===== config.mk =====
export PLATFORM = ihp-sg13g2
export DESIGN_NAME = psram_req_arbiter
export DESIGN_NICKNAME = d
export VERILOG_FILES = /design/src/rtl/psram_arb_pkg.sv /design/src/rtl/psram_arb_sel.sv /design/src/rtl/psram_req_arbiter.sv
export SDC_FILE = /design/constraint.sdc
export NUM_CORES = 1
export LEC_CHECK = 0
export ABC_CLOCK_PERIOD_IN_PS = 4700
export BUFFER_PORTS_ARGS = -buffer_cell sg13g2_buf_2
export CAP_MARGIN = 20
export CORE_MARGIN = 30
export CORE_UTILIZATION = 40
export CTS_CLUSTER_SIZE = 5
export DETAILED_ROUTE_END_ITERATION = 16
export PLACE_DENSITY = 0.69
export SLEW_MARGIN = 20
export SYNTH_ARGS = -nofsm -noshare
export SYNTH_HDL_FRONTEND = slang
export SYNTH_SLANG_ARGS = --single-unit

===== constraint.sdc =====
create_clock -name HCLK -period 4.7 [get_ports HCLK]
set_input_delay 0.235 -clock HCLK [delete_from_list [all_inputs] [get_ports HCLK]]
set_output_delay 0.235 -clock HCLK [all_outputs]
set_load 0.02 [all_outputs]

===== src/rtl/psram_arb_pkg.sv =====
// Shared definitions for the two-master PSRAM transaction arbiter.
// Covers the FSM encoding, access-size codes and the default starvation limit.
package psram_arb_pkg;

  typedef enum logic [1:0] {
    ST_IDLE  = 2'd0,
    ST_ISSUE = 2'd1,
    ST_WAIT  = 2'd2,
    ST_DONE  = 2'd3
  } arb_state_e;

  localparam logic [1:0] SZ_BYTE = 2'd0;
  localparam logic [1:0] SZ_HALF = 2'd1;
  localparam logic [1:0] SZ_WORD = 2'd2;

  localparam int STARVE_LIMIT_DEF = 4;

endpackage


===== src/rtl/psram_arb_sel.sv =====
// Winner selection for the PSRAM arbiter: round-robin or fixed priority with an m1 starvation guard.
// Grant is combinational; history (rr_last, starve_cnt) only advances when the top takes the grant.
module psram_arb_sel
  import psram_arb_pkg::*;
#(
  parameter int PRIO_MODE    = 0,
  parameter int STARVE_LIMIT = STARVE_LIMIT_DEF
) (
  input  logic       clk,
  input  logic       rst,
  input  logic [1:0] req,
  input  logic       take,
  output logic [1:0] grant
);

  localparam logic [3:0] LIMIT = 4'(STARVE_LIMIT);

  logic       rr_last_q, rr_last_d;
  logic [3:0] starve_cnt_q, starve_cnt_d;

  always_comb begin
    grant = 2'b00;
    case (req)
      2'b01: grant = 2'b01;
      2'b10: grant = 2'b10;
      2'b11: begin
        if (PRIO_MODE == 0) begin
          grant = rr_last_q ? 2'b01 : 2'b10;
        end else begin
          grant = (starve_cnt_q == LIMIT) ? 2'b10 : 2'b01;
        end
      end
      default: grant = 2'b00;
    endcase
  end

  always_comb begin
    rr_last_d    = rr_last_q;
    starve_cnt_d = starve_cnt_q;
    if (take && (grant != 2'b00)) begin
      rr_last_d = grant[1];
      if (PRIO_MODE != 0) begin
        // Only m0 wins made while m1 is waiting count towards forcing m1.
        if (grant[1]) begin
          starve_cnt_d = 4'd0;
        end else if (req[1]) begin
          starve_cnt_d = (starve_cnt_q >= LIMIT) ? starve_cnt_q : starve_cnt_q + 4'd1;
        end else begin
          starve_cnt_d = 4'd0;
        end
      end
    end
  end

  always_ff @(posedge clk or posedge rst) begin
    if (rst) begin
      rr_last_q    <= 1'b1;
      starve_cnt_q <= 4'd0;
    end else begin
      rr_last_q    <= rr_last_d;
      starve_cnt_q <= starve_cnt_d;
    end
  end

endmodule


===== src/rtl/psram_req_arbiter.sv =====
// Shares one PSRAM controller transaction port between a CPU master (m0) and a DMA master (m1).
// One transaction at a time: latch winner, pulse s_start, wait for s_done, pulse the owner's done.
module psram_req_arbiter
  import psram_arb_pkg::*;
#(
  parameter int AW           = 24,
  parameter int PRIO_MODE    = 0,
  parameter int STARVE_LIMIT = STARVE_LIMIT_DEF
) (
  input  logic          HCLK,
  input  logic          HRESET,
  input  logic          m0_req,
  input  logic [AW-1:0] m0_addr,
  input  logic          m0_wr,
  input  logic [1:0]    m0_size,
  input  logic [31:0]   m0_wdata,
  output logic          m0_done,
  output logic [31:0]   m0_rdata,
  input  logic          m1_req,
  input  logic [AW-1:0] m1_addr,
  input  logic          m1_wr,
  input  logic [1:0]    m1_size,
  input  logic [31:0]   m1_wdata,
  output logic          m1_done,
  output logic [31:0]   m1_rdata,
  output logic          s_start,
  output logic [AW-1:0] s_addr,
  output logic          s_wr,
  output logic [1:0]    s_size,
  output logic [31:0]   s_wdata,
  input  logic          s_done,
  input  logic [31:0]   s_rdata,
  output logic          busy,
  output logic          owner
);

  arb_state_e    state_q, state_d;
  logic [AW-1:0] s_addr_q, s_addr_d;
  logic          s_wr_q, s_wr_d;
  logic [1:0]    s_size_q, s_size_d;
  logic [31:0]   s_wdata_q, s_wdata_d;
  logic          owner_q, owner_d;
  logic          m0_done_q, m0_done_d;
  logic          m1_done_q, m1_done_d;
  logic [31:0]   m0_rdata_q, m0_rdata_d;
  logic [31:0]   m1_rdata_q, m1_rdata_d;

  logic [1:0] req;
  logic [1:0] grant;
  logic       take;

  assign req = {m1_req, m0_req};

  psram_arb_sel #(
    .PRIO_MODE    (PRIO_MODE),
    .STARVE_LIMIT (STARVE_LIMIT)
  ) u_sel (
    .clk   (HCLK),
    .rst   (HRESET),
    .req   (req),
    .take  (take),
    .grant (grant)
  );

  always_comb begin
    state_d    = state_q;
    s_addr_d   = s_addr_q;
    s_wr_d     = s_wr_q;
    s_size_d   = s_size_q;
    s_wdata_d  = s_wdata_q;
    owner_d    = owner_q;
    m0_done_d  = 1'b0;
    m1_done_d  = 1'b0;
    m0_rdata_d = m0_rdata_q;
    m1_rdata_d = m1_rdata_q;
    take       = 1'b0;

    case (state_q)
      ST_IDLE: begin
        // Requester inputs are only looked at here, so they are free to change while busy.
        if (req != 2'b00) begin
          take    = 1'b1;
          owner_d = grant[1];
          if (grant[1]) begin
            s_addr_d  = m1_addr;
            s_wr_d    = m1_wr;
            s_size_d  = m1_size;
            s_wdata_d = m1_wdata;
          end else begin
            s_addr_d  = m0_addr;
            s_wr_d    = m0_wr;
            s_size_d  = m0_size;
            s_wdata_d = m0_wdata;
          end
          state_d = ST_ISSUE;
        end
      end
      ST_ISSUE: begin
        state_d = ST_WAIT;
      end
      ST_WAIT: begin
        // Completion is routed to the latched owner even if it has since dropped its request.
        if (s_done) begin
          state_d = ST_DONE;
          if (owner_q) begin
            m1_done_d = 1'b1;
            if (!s_wr_q) m1_rdata_d = s_rdata;
          end else begin
            m0_done_d = 1'b1;
            if (!s_wr_q) m0_rdata_d = s_rdata;
          end
        end
      end
      ST_DONE: begin
        state_d = ST_IDLE;
      end
      default: begin
        state_d = ST_IDLE;
      end
    endcase
  end

  always_ff @(posedge HCLK or posedge HRESET) begin
    if (HRESET) begin
      state_q    <= ST_IDLE;
      s_addr_q   <= '0;
      s_wr_q     <= 1'b0;
      s_size_q   <= 2'd0;
      s_wdata_q  <= 32'd0;
      owner_q    <= 1'b0;
      m0_done_q  <= 1'b0;
      m1_done_q  <= 1'b0;
      m0_rdata_q <= 32'd0;
      m1_rdata_q <= 32'd0;
    end else begin
      state_q    <= state_d;
      s_addr_q   <= s_addr_d;
      s_wr_q     <= s_wr_d;
      s_size_q   <= s_size_d;
      s_wdata_q  <= s_wdata_d;
      owner_q    <= owner_d;
      m0_done_q  <= m0_done_d;
      m1_done_q  <= m1_done_d;
      m0_rdata_q <= m0_rdata_d;
      m1_rdata_q <= m1_rdata_d;
    end
  end

  assign s_start  = (state_q == ST_ISSUE);
  assign busy     = (state_q != ST_IDLE);
  assign s_addr   = s_addr_q;
  assign s_wr     = s_wr_q;
  assign s_size   = s_size_q;
  assign s_wdata  = s_wdata_q;
  assign owner    = owner_q;
  assign m0_done  = m0_done_q;
  assign m1_done  = m1_done_q;
  assign m0_rdata = m0_rdata_q;
  assign m1_rdata = m1_rdata_q;

endmodule

After elaboration in Yosys (flattened, before gate mapping)

Cells that the tools add are included.

Bitwise logic cells: 2
Eq/ne operators: 8
Multiplexer cells: 17
Reduce and logical (&&, ||, !) cells: 9

Operator list:

| kind               | number |
|---|---|
| $mux 32            | 1 |
| $mux 24            | 1 |
| $mux 1             | 9 |
| $eq 2x2->1 const B | 4 |
| $mux 2             | 4 |
| $pmux 2 s4         | 1 |
| $reduce_and 4->1   | 2 |
| $pmux 2 s3         | 1 |
| $reduce_bool 2->1  | 3 |
| $eq 2x1->1 const B | 2 |
| $ne 2x2->1 const B | 2 |
| $reduce_and 2->1   | 2 |
| $logic_not 2->1    | 1 |
| $not 1->1          | 2 |
| $logic_and 1x1->1  | 1 |

Flip-flop bits (word level): 129
Input port bits: 155

Longest topological paths before layout

Gate-level depths: netlist (run 1).

Word-level depth: 4
Mapped depth: 6
Gate-level depth less buffers: 4

Cells and area by module

A second synthesis (run 1) with hierarchy kept.

Cell total of the unflattened synthesis: 355
Area total of the unflattened synthesis: 10,204.2 µm²

By module, submodules not included:

| module            | cells an instance | instances | seq. area each (µm²) | area each (µm²) |
|---|---|---|---|---|
| psram_req_arbiter | 346               | 1         | 6,270.6              | 10,089.9 |
| psram_arb_sel     | 9                 | 1         | 49.0                 | 114.3 |

Worst setup path after synthesis (run 1)

Ideal clock, no wire load.

Path type: input to register
From: in s_done
To: reg m0_rdata_q[0], in the netlist m0_rdata[0]
Arrival time: 0.923 ns
Data required time: 4.578 ns
Library setup time: 0.122 ns
Buffers on the path: 2
Stages on the path: 5
Path slack: 3.655 ns
Path through: nand3b_1 buf_4 nor3_2 buf_8 mux2_1

Word-level cells in the longest chain between the ends: 1

RTL lines:

| element                    | line                     | source |
|---|---|---|
| start, declared            | psram_req_arbiter.sv:31  | `input logic s_done,` |
| $reduce_and 4->1 (no line) | -                        |  |
| end signal, assigned       | psram_req_arbiter.sv:144 | `m0_rdata_q <= m0_rdata_d;` |
| end, declared              | psram_req_arbiter.sv:45  | `logic [31:0] m0_rdata_q, m0_rdata_d;` |

Every way passes these cells.
A chain may end at the register's enable or synchronous reset.

Final worst setup path (run 1)

From: reg state_q[1]
To: reg s_wdata_q[11], in the netlist s_wdata[11]

Word-level cells in the longest chain between the ends: 2

RTL lines:

| element                    | line                     | source |
|---|---|---|
| start, declared            | psram_req_arbiter.sv:37  | `arb_state_e state_q, state_d;` |
| start signal, assigned     | psram_req_arbiter.sv:136 | `state_q <= state_d;` |
| $logic_not 2->1            | psram_req_arbiter.sv:78  | `case (state_q)` |
| $reduce_and 2->1 (no line) | -                        |  |
| end signal, assigned       | psram_req_arbiter.sv:140 | `s_wdata_q <= s_wdata_d;` |
| end, declared              | psram_req_arbiter.sv:41  | `logic [31:0] s_wdata_q, s_wdata_d;` |

Every way passes these cells.

==> impl_results.md, run 1 <==
* Status: complete, but fails checks
* Failing checks: max-fanout violations
* Critical Path Max Stage Delay at 200 ps
* Initial Util at 0.4024
* Initial antenna violation count at 0
* Data required time at the worst endpoint at 4940 ps
* CP Class: reg -> reg
* Largest family of logic cells by synthesized area: simple AND/OR/NAND/NOR gates
* CTS Root Cell: buf_8
* Critical path endpoint category: register
* Number of top-level pins at 283
* Slowest stage cell, crit path: dfrbpq_1
* Capturing point of the worst reg2reg path: s_wdata[11]
* Hold_buf cts at 0
* Unrepaired setup endpoints after global routing: no
* Pins Over Slew Limit at 0
* Max-fanout violation count at 1
* Chip Width at 222.9 um
* Pre-antenna DRT Iters at 4
* Number of diodes at 0
* Syn Inst Count at 512
* Post_cts resized at 0
* Total congestion overflow at 0
* Crit path top cell by count: buf_1
* Routed wire length at 32.75 mm
* Mux share of post-synthesis cell area at 0.1101
* Drt drc at 0
* Synth Register Bits at ~130
* Post-route minimum period at ~2100 ps
* Vias in the first global route at 6,065
* Die height at 222.9 um
* CORE AREA at 26,370 um2
* DP Cell Count at 835
* Die area at 49,670 um2
* Slew HR at 0.8677
* Nets at 1,041
* Final core utilization at 0.5631
* # Post-CTS Setup Buffers at 0
* CTS Buf Count at 49
* Worst hold path type: in -> reg
* Hold Vio Cnt, Final at 0
* R2r worst-path depth at 11
* Layout area overhead at 39.94%
* CTS tree: done
* Crit-path cells: nor2_1, buf_1, buf_1, buf_1, buf_1, buf_1, buf_1, buf_1, buf_1, nand4_1, nand3_1
* Simple-Gate Fraction of Synth Area at 0.1840
* Clock transition at path regs at 20 ps
* Synth top area share at 0.5956
* Worst EP arrival at 2350 ps
* Tap cells at 0
* CP Launch Type: register
* Pin count of the biggest net entering global routing at 17
* Synthesized area at 10,610 um2
* Netlist cell types at 18
* Avg Inst Size Synth at 20.72 um2
* Share of post-route cells with drive strength above 1 at 0.3808
* Sink Count at 129
* I/O Buffers at between 200 and 300
* Multi-input logic area at 3698 um2
* Placer Congestion at between 0.6 and 0.7
* H-tree depth at 5
* Fmax at 473.4 MHz
* Area contributors post-synth: dfrbpq_1, nand4_1, mux2_1
* Compound-cell area share of the yosys netlist at 0.05301
* Hold worst-path end: s_wdata[6]
* Seq. cell area at between 6000 and 7000 um2
* Fin cells at 885
* Hpwl dp at 27.28 mm
* DR iter-0 viols at 390
* Pwr dens at 364.7 nW/um2
* # fillers at approximately 1,400
* Worst hold start: m1_wdata[6]
* Peak supply drop at roughly 3.1 mV
* Crit-path max FO at 8
* Sequential area share after synthesis at 0.5956
* Pleak at 843.2 nW
* Post-synth net total at roughly 670
* Rows at 43
* Routed len/inst at 37.00 um
* Hold Path Cell Cnt at 3
* Clock Path Buffers at 3
* Final setup violation count at 0
* First-pass GRT wire length at 46.69 mm
* Clk_skew at 6.704 ps
* Worst-Skew Late Latency at 370 ps
* Vias at 5,700
* Xor-xnor portion of the synthesized cell area at 0.001368
* Period Utilization, post-route at 0.4494
* GRT Overall Usage at 0.08543
* Warnings, synthesis at 1
* Slew @ Worst Pin at 331.7 ps
* Reg2reg setup slack at around 2600 ps
* DR vias/cell at 6.441
* Post-route ant nets at 0
* Critical R2R Launch: state_q[1]
* Max cap viols at 0
* Setup TNS at 0 ps
* Cell taking the most area after synthesis: dfrbpq_1
[where the power goes]
group	total, W	internal (W)	switching (W)
clock network	0.00141	0.00101	0.000404
logic	0.00159	0.000646	0.000942
registers	0.00241	0.00222	0.000194
[synth_stat cells]
cell        n
o21ai_1    62
nand4_1   118
nor2b_1     1
nor2_1      4
buf_2      12
nand2_1     3
nand2b_1    1
mux2_2      4
xor2_1      1
buf_8       6
inv_1       3
nor3_2      2
buf_1      43
dfrbpq_1  129
buf_4       1
nand3_1    61
mux2_1     60
nand3b_1    1
[cells in the final DEF (no fill, tap or decap), types with 16 or more instances in the layout]
master / count
mux2_1: 60
buf_16: 16
buf_2: 282
nand3_1: 61
nand4_1: 118
buf_1: 103
buf_8: 33
dfrbpq_1: 129
o21ai_1: 62
[final cells by class]
cell class	count	area share
inverters	3	0.001100
clock inverters	1	0.0003666
repair buffers	385	0.2226
multi-input cells	318	0.2490
flip-flops and latches	129	0.4256
clock buffers	49	0.1013
[per-stage QoR]
stage | instance area, um2 | worst slack (ps) | hold slack (ps) | total power, W
after floorplan | 10610 | 2051 | 268.9 | 0.003303
after global placement | 13340 | 2713 | 285.4 | 0.003981
after detailed placement | 13340 | 2644 | 299.6 | 0.004015
after CTS | 14850 | 2628 | 44.56 | 0.005440
after global routing | 14850 | 2423 | 38.81 | 0.005647
final | 14850 | 2588 | 55.21 | 0.005415
[state kept, by name, indices dropped and copies added (netlist names)]
| register | flops |
|---|---|
| m0_rdata | 32 |
| state_q | 2 |
| owner | 1 |
| m1_done | 1 |
| m0_done | 1 |
| u_sel.rr_last_q | 1 |
| s_addr | 24 |
| s_wr | 1 |
| m1_rdata | 32 |
| s_size | 2 |
| s_wdata | 32 |
[critical path, delay by kind of cell (launching register included)]
| kind | cells | cell delay [ps] |
|---|---|---|
| flops | 1 | 200 |
| buf+inv | 8 | 1440 |
| simple gates | 3 | 340 |
[logic make-up (layout without fill, tap and decap cells)]
logic type,Yosys count,after routing
AND/OR/NAND/NOR,191,191
flip-flops,129,129
buffers and inverters,65,438
multiplexers,64,64
AO/OA/AOI/OAI,62,62
XOR/XNOR,1,1
[routing by layer]
layer,wire [um],track usage,share of wire
Metal4,817,0.0001783,0.025
Metal5,0,0,0
Metal3,16710,0.1540,0.51
Metal2,15220,0.1908,0.46
[worst max path at each step]
stage | from | endpoint | slack, ps | depth (start not counted)
6_report | state_q[1] | s_wdata[11] | 2590 | 11
5_1_grt | state_q[1] | s_wdata[8] | 2420 | 11
4_1_cts | state_q[1] | s_wdata[6] | 2630 | 11
3_5_place_dp | state_q[1] | s_wdata[6] | 2640 | 11
3_3_place_gp | state_q[0] | s_wdata[1] | 2710 | 11
2_1_floorplan | HRESET | m0_done | 2050 | 1
No activity file was read; power rests on OpenSTA's default activity.
==> run 2: changes to the inputs <==
Settings changed: ABC_CLOCK_PERIOD_IN_PS 4700 to 1800, PLACE_DENSITY 0.69 to 0.72.
Clock period 4.7 ns to 1.8 ns, I/O delays scaled along.
==> run 2 against run 1 <==
The run still ends with max-fanout violations unresolved. Largest cell class unchanged. Critical path type unchanged. Non-clock buffer count increased by 169. Power increased to 2.8 times the previous value. Sequential power increased to 2.6 times the previous value. Clock-buffer cell count unchanged. Clock power increased to 2.6 times the previous value. Core utilization increased by 10 points. Critical endpoint is now s_wdata[15].
==> impl_results.md, run 2 (synthesis results as in run 1) <==
* GRT Metal4 Usage at 0.0006242
* Seq pwr share at 0.415
* Crit. Startpoint: state_q[0]
* Worst-Skew Late Latency at 380 ps
* Initial antenna violation count at 0
* Switching portion of total power at 0.2774
* Clk pwr share at 0.242
* Pre-CTS setup slack at 384.4 ps
* Clk_skew at 16.40 ps
* Total congestion overflow at 0
* Post-route ant nets at 0
* Most frequent cells in the layout: buf_2, dlygate4sd3_1, dfrbpq_1, nand4_1, buf_1
* Sink Count at 129
* GRT Overall Usage at 0.09983
* CTS tree: done
* Fin worst setup slack at 154.6 ps
* Period Utilization, post-route at 0.9141
* Placer Congestion at 0.6225
* CP Class: reg -> reg
* Hpwl dp at 27.05 mm
* Unrepaired setup endpoints after global routing: no
* Reg2reg setup slack at 150 ps
* Total power at 0.01527 W
* Slew @ Worst Pin at 386.4 ps
* Chip Width at roughly 220 um
* Comb pwr share at 0.343
* Final setup violation count at 0
* Pwr dens at 870.7 nW/um2
* I/O Buffers at around 280
* Routed len/inst at about 36 um
* Die area at 49,670 um2
* Metal3 Usage GRT at 0.1610
* Clock transition at path regs at 20 ps
* Max-fanout violation count at 1
* # fillers at between 1,000 and 1,500
* Critical path endpoint category: register
* Pins Over Slew Limit at 0
* Capturing point of the worst reg2reg path: s_wdata[15]
* CTS Root Cell: buf_8
* Status: complete, but fails checks
* Data required time at the worst endpoint at 2040 ps
* Die height at 222.9 um
* Drt drc at 0
* CORE AREA at about 26,000 um2
* # Post-CTS Setup Buffers at 0
* Pleak at 744.9 nW
* Rows at between 40 and 50
* Failing checks: max-fanout violations
* NetSw at 0.004236 W
* GRT busiest layer: Metal2
* Number of top-level pins at ~280
* Pin count of the biggest net entering global routing at 17
* Tap cells at 0
* Number of diodes at 0
* Setup TNS at 0 ps
* Hold Vio Cnt, Final at 0
* Initial Util at 0.4024
* Nets at 1,210
* Fin Hold WS at 3.176 ps
* CP Launch Type: register
* Fmax at around 610 MHz
* CTS Buf Count at 49
* DR iter-0 viols at ~560
* Setup crit end: s_wdata[15]
* Worst EP arrival at 1880 ps
* Critical R2R Launch: state_q[0]
* Clock Path Buffers at 3
* Leading cell type in the layout, fill and taps excluded: buf_2
* Worst hold path type: in -> async
* Share of post-route cells with drive strength above 1 at 0.3330
* Vias in the first global route at 6,665
* R2r worst-path depth at 7
* Vias at 6,565
* Metal2 usage at 0.2467
* Layout area overhead at 65.25%
* Internal Power at 0.01103 W
* Max cap viols at 0
* Peak supply drop at around 8 mV
* Slew HR at 0.8459
* Routed wire length at roughly 38 mm
* First-pass GRT wire length at approximately 54 mm
* Crit-path max FO at 8
* DR vias/cell at 6.229
* H-tree depth at 5
* Pre-antenna DRT Iters at 4
* Post-route minimum period at 1645 ps
run 2: worst min path at each step:
| stage | to | cells after the start |
|---|---|---|
| detailed placement | s_wdata[19] | 3 |
| floorplan | s_addr[0] | 2 |
| global route | s_addr[20] | 2 |
| global placement | s_addr[19] | 3 |
| finish | s_addr[20] | 2 |
| CTS | s_addr[20] | 2 |
run 2: cell type report:
cell class,count,area (um2),share of cell area
Clock inverter,1,5.443,0.0003104
Sequential cell,129,6320,0.3604
Inverter,3,19.96,0.001138
Multi-Input combinational cell,318,3701,0.2111
Clock buffer,49,1504,0.08578
Timing Repair Buffer,554,5984,0.3413
run 2: metal layers:
layer | up-vias | wire length, um
Metal1 | 3135 | -
Metal2 | 3103 | 19000
Metal3 | 325 | 17450
Metal4 | 2 | 1630
Metal5 | - | 2
run 2: power groups by stage:
stage                     clock network, W  logic, W  registers, W
final                              0.00370   0.00523       0.00633
after global routing               0.00389   0.00560       0.00643
after CTS                          0.00372   0.00512       0.00631
after detailed placement                 0   0.00416       0.00631
after global placement                   0   0.00411       0.00629
after floorplan                          0   0.00165       0.00696
run 2: stage by stage:
step	cells	utilization	instance area (um2)
finish	1054	0.6649	17530
global route	1054	0.6649	17530
CTS	1054	0.6646	17530
detailed placement	848	0.5108	13470
global placement	848	0.5108	13470
floorplan	512	-	10610
run 2: critical path, cell delays in order, from the launching register on:
cell	delay [ps]
dfrbpq_1	200
nor2_2	170
buf_1	210
buf_2	170
buf_1	170
nand4_1	150
nand3_1	80
dlygate4sd3_1	380
run 2: timing repair:
item                                    in CTS  in global routing
hold buffers                               156                  0
endpoints found under the setup margin       0                 42
endpoints found under the hold margin      126                  0
resized for setup                            0                  3
==> run 3: changes to the inputs <==
Settings changed: CORE_UTILIZATION 40 to 44, PLACE_DENSITY 0.72 to 0.78.
==> run 3 against run 2 <==
The run still ends with max-fanout violations unresolved. Final area about the same. Sequential cell count unchanged. Fmax fell by 6.7%. Worst setup slack worse by 120 ps. Clock power about the same. Critical path depth grew 2. Global-route usage up 1.1 points. Sequential share of layout area hardly changed. Largest cell class unchanged.
==> impl_results.md, run 3 (synthesis results as in run 1) <==
* Status: complete, but fails checks
* Failing checks: max-fanout violations
* Placer Congestion at 0.6282
* Slew HR at 0.8374
* CP Launch Type: input port
* Vias in the first global route at between 6,000 and 7,000
* Worst hold start: m1_req
* R2r worst-path depth at 8
* CTS Buf Count at 49
* Clock Path Buffers at 3
* Comb pwr share at 0.351
* Fmax at approximately 570 MHz
* Max-fanout violation count at 1
* Sink Count at 129
* Switching portion of total power at 0.2811
* Die height at 215.3 um
* Layout area overhead at 65.12%
* Clk_skew at ~6.6 ps
* Nets at 1,209
* DR vias/cell at 6.457
* Unrepaired setup endpoints after global routing: no
* Pwr dens at 881.8 nW/um2
* Pleak at 612.5 nW
* Tap cells at 0
* Leading cell type in the layout, fill and taps excluded: buf_2
* GRT Overall Usage at 0.1112
* First-pass GRT wire length at 55.93 mm
* Critical path endpoint category: register
* # Post-CTS Setup Buffers at 0
* I/O Buffers at 282
* CP Class: in -> reg
* Initial Util at 0.4416
* CORE AREA at 24,030 um2
* Pre-antenna DRT Iters at 4
* Period Utilization, post-route at 0.9795
* Vias at 6,799
* Final core utilization at 0.7291
* Total congestion overflow at 0
* Final setup violation count at 0
* Internal Power at ~0.011 W
* Reg2reg setup slack at approximately 70 ps
* Fin cells at 1,053
* Hold Vio Cnt, Final at 0
* Crit-path max FO at 8
* Chip Width at 215.3 um
* Drt drc at 0
* Number of top-level pins at 283
* DP Cell Count at approximately 850
* Die area at 46,350 um2
* Peak supply drop at 6.751 mV
* Setup TNS at 0 ps
* Hold Path Cell Cnt at 4
* Worst hold path type: in -> reg
* Slew @ Worst Pin at 407.6 ps
* Worst-Skew Late Latency at 360 ps
* Critical R2R Launch: state_q[0]
* Routed wire length at 39.88 mm
* Worst EP arrival at 2000 ps
* # fillers at 894
* Pins Over Slew Limit at 0
* Hpwl dp at 26.93 mm
* CTS Root Cell: buf_8
* Data required time at the worst endpoint at 2040 ps
* Initial antenna violation count at 0
* H-tree depth at 5
* Post-route ant nets at 0
* DR iter-0 viols at 602
* Number of diodes at 0
* Most frequent cells in the layout: buf_2, dlygate4sd3_1, dfrbpq_1, nand4_1, buf_1
* Capturing point of the worst reg2reg path: s_wdata[20]
* Post-route minimum period at 1763 ps
* Pin count of the biggest net entering global routing at 17
* CTS tree: done
* Max cap viols at 0
* Clk pwr share at 0.240
* Routed len/inst at 37.87 um
* Share of post-route cells with drive strength above 1 at 0.3324
* Clock transition at path regs at 20 ps
* Seq pwr share at 0.409
* Rows at 41
* NetSw at around 0.0043 W
* Hold worst-path end: u_sel.rr_last_q
-- run 3: layout make-up --
type,instances,area (um2),share of cell area
multi-input combinational,318,3701,0.2113
sequential,129,6320,0.3607
timing repair buffer,553,5969,0.3407
clock inverter,1,5.443,0.0003107
inverter,3,19.96,0.001139
clock buffer,49,1504,0.08585
-- run 3: power by group through the flow --
stage          combinational, W  clock (W)  sequential, W
2_1_floorplan           0.00165          0        0.00696
3_3_place_gp            0.00411          0        0.00628
3_5_place_dp            0.00416          0        0.00631
4_1_cts                 0.00522    0.00372        0.00630
5_1_grt                 0.00573    0.00387        0.00642
6_report                0.00542    0.00371        0.00632
-- run 3: metal layers --
layer	vias up	wire, um	share of wire	GRT usage
Metal2	3241	19340	0.49	0.2755
Metal1	3142	-	-	-
Metal5	-	28	0.00070	0
Metal3	406	18020	0.45	0.1747
Metal4	10	2490	0.062	0.006140
-- run 3: how the worst max path moves through the flow --
stage | slack [ps] | from | end
2_1_floorplan | 370 | HRESET | m0_done
3_5_place_dp | 400 | state_q[0] | s_wdata[19]
4_1_cts | 20 | state_q[0] | s_wdata[12]
3_3_place_gp | 430 | state_q[0] | s_wdata[27]
5_1_grt | 9 | state_q[0] | s_wdata[19]
6_report | 40 | m0_req | s_addr[11]
-- run 3: per-stage QoR --
stage	total power, W	hold WS, ps	cell area [um2]	setup slack, ps
floorplan	0.008604	208.3	10610	373.1
global placement	0.01039	277.4	13450	426.9
detailed placement	0.01047	279.2	13450	404.6
CTS	0.01525	203.9	17510	18.67
global route	0.01602	246.8	17520	8.970
finish	0.01545	240.7	17520	36.96
-- run 3: repair_timing --
item / 4_1_cts / 5_1_grt
hold buffers: 156 / 0
hold endpoints to repair: 128 / 0
gates resized for setup: 0 / 4
setup endpoints to repair: 0 / 43
-- run 3: critical path, stage by stage --
cell and delay, ps:
dlygate4sd3_1 360, buf_2 130, buf_1 180, buf_1 190
buf_2 180, buf_1 190, nand4_1 190, nand3_1 100
dlygate4sd3_1 390
